### src/rtl/cpu_pkg.sv
// cpu_pkg: ALU opcodes and multicycle FSM states shared by the datapath blocks.
package cpu_pkg;
    localparam int ALU_CONTROL_SIZE = 3;
    typedef enum logic [ALU_CONTROL_SIZE-1:0] {ADD, SUB, AND, OR, XOR, SLT, SLL, SRL} alu_op_e;
    typedef enum logic [2:0] {FETCH, DECODE, EXEC, MEM, WB} state_e;
endpackage

### src/rtl/alu.sv
// alu: combinational XLEN-wide ALU with zero flag.
module alu import cpu_pkg::*; #(
    parameter int XLEN = 32
) (
    input  logic [XLEN-1:0] a,
    input  logic [XLEN-1:0] b,
    input  alu_op_e         op,
    output logic [XLEN-1:0] y,
    output logic            zero
);
    localparam int SW = $clog2(XLEN);
    always_comb begin
        case (op)
            ADD:     y = a + b;
            SUB:     y = a - b;
            AND:     y = a & b;
            OR:      y = a | b;
            XOR:     y = a ^ b;
            SLT:     y = {{(XLEN-1){1'b0}}, $signed(a) < $signed(b)};
            SLL:     y = a << b[SW-1:0];
            SRL:     y = a >> b[SW-1:0];
            default: y = '0;
        endcase
    end
    assign zero = (y == '0);
endmodule

### src/rtl/regfile_p.sv
// regfile_p: two-read one-write register file; register 0 is hardwired to zero.
module regfile_p #(
    parameter int XLEN  = 32,
    parameter int NREGS = 32,
    localparam int RW   = $clog2(NREGS)
) (
    input  logic            clk,
    input  logic            we,
    input  logic [RW-1:0]   waddr,
    input  logic [XLEN-1:0] wdata,
    input  logic [RW-1:0]   raddr1,
    input  logic [RW-1:0]   raddr2,
    output logic [XLEN-1:0] rdata1,
    output logic [XLEN-1:0] rdata2
);
    logic [XLEN-1:0] rf_q [NREGS];
    always_ff @(posedge clk)
        if (we && waddr != '0) rf_q[waddr] <= wdata;
    assign rdata1 = (raddr1 == '0) ? '0 : rf_q[raddr1];
    assign rdata2 = (raddr2 == '0) ? '0 : rf_q[raddr2];
endmodule

### src/rtl/mc_datapath.sv
// mc_datapath: multicycle CPU datapath with FETCH/DECODE/EXEC/MEM/WB control and a
// single unified memory port; decoding is done externally from instr.
module mc_datapath import cpu_pkg::*; #(
    parameter int              XLEN     = 32,
    parameter int              NREGS    = 32,
    parameter logic [XLEN-1:0] RESET_PC = '0,
    localparam int             RW       = $clog2(NREGS)
) (
    input  logic                        clk,
    input  logic                        reset,
    input  logic [RW-1:0]               rs1,
    input  logic [RW-1:0]               rs2,
    input  logic [RW-1:0]               rd,
    input  logic                        regWrite,
    input  logic                        memWrite,
    input  logic                        memRead,
    input  logic                        ALUSrc,
    input  logic                        branch,
    input  logic                        brNe,
    input  logic                        jump,
    input  logic [ALU_CONTROL_SIZE-1:0] ALUControl,
    input  logic [XLEN-1:0]             imm,
    output logic [31:0]                 instr,
    output logic [XLEN-1:0]             pc,
    output logic                        mem_req,
    output logic                        mem_we,
    output logic [XLEN-1:0]             mem_addr,
    output logic [XLEN-1:0]             mem_wdata,
    input  logic [XLEN-1:0]             mem_rdata,
    input  logic                        mem_ready,
    output logic                        retire
);
    localparam logic [XLEN-1:0] STEP = XLEN'(XLEN / 8);

    state_e          state_q, state_d;
    logic [XLEN-1:0] pc_q, pc_d, a_q, a_d, b_q, b_d, alu_out_q, alu_out_d, mdr_q, mdr_d;
    logic [31:0]     ir_q, ir_d;
    logic [XLEN-1:0] rs1_data, rs2_data, alu_y, rf_wdata, pc_step, pc_tgt;
    logic            alu_zero, rf_we;

    assign pc_step   = pc_q + STEP;
    assign pc_tgt    = pc_q + imm;
    assign rf_wdata  = memRead ? mdr_q : jump ? pc_step : alu_out_q;
    assign instr     = ir_q;
    assign pc        = pc_q;
    assign mem_wdata = b_q;

    alu #(.XLEN(XLEN)) u_alu (
        .a    (a_q),
        .b    (ALUSrc ? imm : b_q),
        .op   (alu_op_e'(ALUControl)),
        .y    (alu_y),
        .zero (alu_zero)
    );

    regfile_p #(.XLEN(XLEN), .NREGS(NREGS)) u_rf (
        .clk    (clk),
        .we     (rf_we),
        .waddr  (rd),
        .wdata  (rf_wdata),
        .raddr1 (rs1),
        .raddr2 (rs2),
        .rdata1 (rs1_data),
        .rdata2 (rs2_data)
    );

    always_comb begin
        state_d   = state_q;
        pc_d      = pc_q;
        ir_d      = ir_q;
        a_d       = a_q;
        b_d       = b_q;
        alu_out_d = alu_out_q;
        mdr_d     = mdr_q;
        mem_req   = 1'b0;
        mem_we    = 1'b0;
        mem_addr  = pc_q;
        retire    = 1'b0;
        rf_we     = 1'b0;
        case (state_q)
            FETCH: begin
                mem_req = 1'b1;
                if (mem_ready) begin
                    ir_d    = mem_rdata[31:0];
                    state_d = DECODE;
                end
            end
            DECODE: begin
                a_d     = rs1_data;
                b_d     = rs2_data;
                state_d = EXEC;
            end
            EXEC: begin
                alu_out_d = alu_y;
                if (branch) begin
                    pc_d    = (alu_zero ^ brNe) ? pc_tgt : pc_step;
                    retire  = 1'b1;
                    state_d = FETCH;
                end else if (memRead || memWrite) begin
                    state_d = MEM;
                end else if (regWrite || jump) begin
                    state_d = WB;
                end else begin
                    pc_d    = pc_step;
                    retire  = 1'b1;
                    state_d = FETCH;
                end
            end
            MEM: begin
                mem_req  = 1'b1;
                mem_addr = alu_out_q;
                mem_we   = memWrite;
                if (mem_ready && memRead) begin
                    mdr_d   = mem_rdata;
                    state_d = WB;
                end else if (mem_ready) begin
                    pc_d    = pc_step;
                    retire  = 1'b1;
                    state_d = FETCH;
                end
            end
            WB: begin
                rf_we   = 1'b1;
                retire  = 1'b1;
                pc_d    = jump ? pc_tgt : pc_step;
                state_d = FETCH;
            end
            default: state_d = FETCH;
        endcase
        // Reset drops any in-flight request, so a mem_ready seen now cannot complete it.
        if (reset) begin
            mem_req = 1'b0;
            mem_we  = 1'b0;
            retire  = 1'b0;
            rf_we   = 1'b0;
        end
    end

    always_ff @(posedge clk) begin
        if (reset) begin
            state_q <= FETCH;
            pc_q    <= RESET_PC;
            ir_q    <= '0;
        end else begin
            state_q <= state_d;
            pc_q    <= pc_d;
            ir_q    <= ir_d;
        end
    end

    always_ff @(posedge clk) begin
        a_q       <= a_d;
        b_q       <= b_d;
        alu_out_q <= alu_out_d;
        mdr_q     <= mdr_d;
    end
endmodule
### config.mk
export PLATFORM = asap7
export DESIGN_NAME = mc_datapath
export DESIGN_NICKNAME = d
export VERILOG_FILES = /design/src/rtl/cpu_pkg.sv /design/src/rtl/alu.sv /design/src/rtl/regfile_p.sv /design/src/rtl/mc_datapath.sv
export SDC_FILE = /design/constraint.sdc
export NUM_CORES = 2
export LEC_CHECK = 0
export BUFFER_PORTS_ARGS = -buffer_cell BUFx2_ASAP7_75t_R
export CORE_MARGIN = 2.5
export CORE_UTILIZATION = 60
export CORNER = BC
export DETAILED_ROUTE_END_ITERATION = 8
export GPL_TIMING_DRIVEN = 1
export PLACE_DENSITY = 0.85
export SLEW_MARGIN = 40
export SYNTH_ARGS = -nofsm -noshare
export SYNTH_HDL_FRONTEND = slang
export SYNTH_SLANG_ARGS = --single-unit
export TNS_END_PERCENT = 100
### constraint.sdc
# times in ps, capacitances in fF
create_clock -name clk -period 1050 [get_ports clk]
set_input_delay 105 -clock clk [delete_from_list [all_inputs] [get_ports clk]]
set_output_delay 105 -clock clk [all_outputs]
set_load 0.5 [all_outputs]
==> reports/results.md <==
| Metric | Value | Unit |
|---|---|---|
| Vias per cell | 9.60 | - |
| Number of instances resized during post-cts repair | 0 | - |
| Unique cell type count in the Yosys netlist | 51 | - |
| Total gr overflow | 0 | - |
| Area occupied by multi-input gates | 695 | µm² |
| Final cell count without fillers | 9853 | - |
| Commonest register cell after synthesis | DFFHQNx1 | - |
| Maximum resistive drop on vdd | 4440 | µV |
| Final setup vio count | 0 | - |
| Top-level port count | 223 | - |
| Worst Path Required | 1119 | ps |
| Worst-path clk slew | 19 | ps |
| Placer Congestion | 0.674 | - |
| Initial detailed-routing violation count | 2995 | - |
| Part of the Yosys area used for sequential elements | 30.4 | % |
| Final routed wirelength across all metal layers | 34400 | µm |
| Data arrival at the endpoint of the critical path | 873 | ps |
| Share of flip-flops with an asynchronous set or reset | 0 | % |
| Pre-Repair DR Iteration Count | 6 | - |
| Number of nets produced by synthesis | 9941 | - |
| Power density normalized to cell area | 4540 | mW/mm² |
| Maximum single-stage delay on the critical path | 72 | ps |
| Clock Tree Root | BUFx16f | - |
| Total inserted antenna cells | 0 | - |
| Largest net degree at the start of global routing | 118 | - |
| Slew of the pin with the lowest slew margin | 216 | ps |
| Combined area of all synthesized cells | 0.00114 | mm² |
| Drt wl/cell | 3.49 | µm |
| Critical Path Slowest Stage Cell | NAND2x2 | - |
| Sequential standard cell area | 346 | µm² |
| Net count of the finished layout | 9497 | - |
| Reported leakage power | 825 | nW |
| Hold slack final | 35.2 | ps |
| Min-Delay Path Depth | 2 | - |
| Setup_tns | 0 | ps |
| Total design power | 5.29 | mW |
| Placeable core region | 0.00188 | mm² |
| Number of fillers in the final layout | 9057 | - |
| Biggest fanout along the worst timing path | 35 | - |
| Relative slew slack | 32.4 | % |
| Fin crit share | 76.6 | % |
| Die Ht | 48.6 | µm |
| Flop and latch count out of synthesis | 1187 | - |
| Critical path type | input port to flip-flop | - |
| Area growth syn-to-layout | 2.36 | % |
| Proportion of layout cells with a drive suffix above 1 | 33.2 | % |
| Count of input and output buffers | 222 | - |
| Max-cap viol count | 0 | - |
| Final Slew Violations | 0 | - |
| M3 WL post-DR | 16200 | µm |
| Clock tree from TritonCTS | built | - |
| Total placed cells including tap cells | 9716 | - |
| Achievable Freq | 1240 | MHz |
| Total routing usage reported by global routing | 16.4 | % |
| Initial Utilization | 60.6 | % |
| Source-to-sink clock delay at the later pin of the worst-skew pair | 88 | ps |
| HPWL reported at the end of detailed placement | 22800 | µm |
| Global-route wire length before repair | 48600 | µm |
| Kind of end point of the critical path | flip-flop | - |
| # DRC | 0 | - |
| Yosys warns | 2 | - |
| Critical path startpoint category | input port | - |
| Worst Path Buf+Inv | 2 | - |
| Count of H-tree levels built during CTS | 2 | - |
| Routed length on M4 | 6600 | µm |
| Path length in cells of the critical path | 27 | - |
| Hold bufs inserted after CTS | 0 | - |
| Post-synthesis instance total | 9844 | - |
| Number of buffers created by CTS | 61 | - |
| Average cell area after synthesis | 0.116 | µm² |
| Number of setup buffers added after CTS | 0 | - |
| Number of clock sinks seen by CTS | 1187 | - |
| Vias in the first global route | 79800 | - |
| Cell family with the largest share of critical-path delay | simple AND/OR/NAND/NOR gates | - |
| Startpoint of the most critical register-to-register path | mem_wdata[0]$_SDFFCE_PP0P_ | - |
| Residual antenna-violating net count after detailed routing | 0 | - |
| DRT M2 WL | 9400 | µm |
| Width of the chip | 48.6 | µm |
| Most frequent cell on the critical path | OA21x2 | - |
| Setup repair after global routing missed its margin | false | - |
| Worst reg-to-reg path cell count | 26 | - |
| Launch instance of the worst min-delay path | mem_rdata[2] | - |
| Cell row count | 160 | - |
| Post-layout min period | 804 | ps |
| Start point of the critical path | ALUSrc | - |
| Final Hold Violating Endpoints | 0 | - |
| Worst clock skew | 16.9 | ps |
| Area of the die | 0.00236 | mm² |
| Deepest clock path buffer count | 3 | - |
| Vias | 94600 | - |
| Class of the worst hold path | input port to flip-flop | - |
| Outcome | finished clean | - |
## cells by family (layout without fill, tap and decap cells)
logic type	Yosys count	after routing	share of synthesized area, %
adder cells (fa/ha/maj)	105	105	1.24
flip-flops	1187	1187	30.4
AO/OA/AOI/OAI	3380	3380	31.4
buffers and inverters	1625	1233	8.61
AND/OR/NAND/NOR	3452	3452	26.9
XOR/XNOR	95	95	1.34
## flip-flops by register name (all words and copies together) (netlist names)
signal     flops
u_rf.rf_q    992
a_q           32
alu_out_q     32
instr         32
mdr_q         32
mem_wdata     32
pc            32
state_q        3
## stage by stage
step / util [%] / cell area [µm²] / worst slack [ps]
4_1_cts: 61.7 / 1160 / 283
6_report: 62.0 / 1170 / 246
5_1_grt: 62.0 / 1170 / 240
3_5_place_dp: 59.7 / 1120 / 190
2_1_floorplan: - / 1140 / 338
3_3_place_gp: 59.1 / 1110 / 195
## cell usage in the layout (no fill, tap or decap), types with 112 or more instances in the layout
cell and instances:
AND2x2 506, AND3x1 209, AO21x1 1258, BUFx2 220, DFFHQNx1 1187, INVx1 715, NAND2x1 1252, NOR2x1 592
OA211x2 1129, OA21x2 580, OR2x2 139, OR3x1 550, OR4x1 112
## path summary, 6_finish.rpt
kind                                               endpoint  slack, ps
worst max-delay path                    pc[29]$_SDFFE_PP0P_        246
worst max register to register          pc[29]$_SDFFE_PP0P_        312
worst min-delay path                     mdr_q[2]$_DFFE_PP_         35
worst min register to register  u_rf.rf_q[12][27]$_DFFE_PP_         45
## worst register-to-register path: stages, from the launching register on
cell,delay [ps]
DFFHQNx1,44
OR2x2,52
AO21x1,33
INVx2,16
OA211x2,29
OA211x2,30
OA21x2,30
OA21x2,25
OA21x2,25
OA21x2,22
MAJx2,21
MAJx2,23
FAx1,18
OR3x1,19
NAND2x1,8
AOI221x1,10
OA211x2,23
AO32x1,24
NAND2x1,8
OR5x1,35
OR5x1,33
OR5x1,48
OR3x1,33
AND2x4,26
NAND2x2,43
OR4x1,24
AND5x1,30
## report_power, final
| group | internal, mW | switching [mW] | total, mW |
|---|---|---|---|
| clock network | 0.967 | 0.669 | 1.64 |
| logic | 0.777 | 0.933 | 1.71 |
| registers | 1.83 | 0.118 | 1.95 |
## cell usage after synthesis, types with 5 or more instances
cell type | count | share of area, %
AND2x2 | 506 | 3.9
AND3x1 | 211 | 1.6
AND4x1 | 31 | 0.28
AO211x2 | 6 | 0.12
AO21x1 | 1258 | 9.7
AO221x1 | 42 | 0.54
AO22x1 | 31 | 0.36
AO31x2 | 5 | 0.10
AO32x1 | 64 | 0.66
AOI211x1 | 12 | 0.18
AOI21x1 | 60 | 0.61
AOI221x1 | 11 | 0.20
AOI22x1 | 11 | 0.14
BUFx2 | 887 | 5.7
BUFx3 | 9 | 0.069
DFFHQNx1 | 1187 | 30
FAx1 | 5 | 0.090
INVx1 | 722 | 2.8
MAJx2 | 100 | 1.2
NAND2x1 | 1255 | 9.6
NAND3x1 | 20 | 0.28
NOR2x1 | 598 | 4.6
OA211x2 | 1129 | 12
OA21x2 | 580 | 5.2
OA31x2 | 18 | 0.35
OAI21x1 | 95 | 0.97
OAI22x1 | 37 | 0.47
OR2x2 | 139 | 1.1
OR3x1 | 551 | 4.2
OR4x1 | 113 | 1.0
OR5x1 | 14 | 0.14
XNOR2x2 | 82 | 1.2
XOR2x2 | 13 | 0.18
## cell type report
class                           instances  area share (%)
Multi-Input combinational cell       7032            59.6
Sequential cell                      1187            29.7
Tap cell                              401            1.00
Timing Repair Buffer                  395            3.73
Clock buffer                           89            2.83
Clock inverter                         26           0.380
Inverter                              723            2.73
## layer usage
metal | track usage [%] | up-vias | part of all wire (%)
M1 | - | 33200 | -
M2 | 34.0 | 49800 | 27
M3 | 33.0 | 10200 | 47
M4 | 7.05 | 1328 | 19
M5 | 5.93 | 54 | 5.9
M6 | 0.207 | 6 | 0.27
M7 | 0.0884 | - | 0.061
Power figures use the tool's default switching activity.
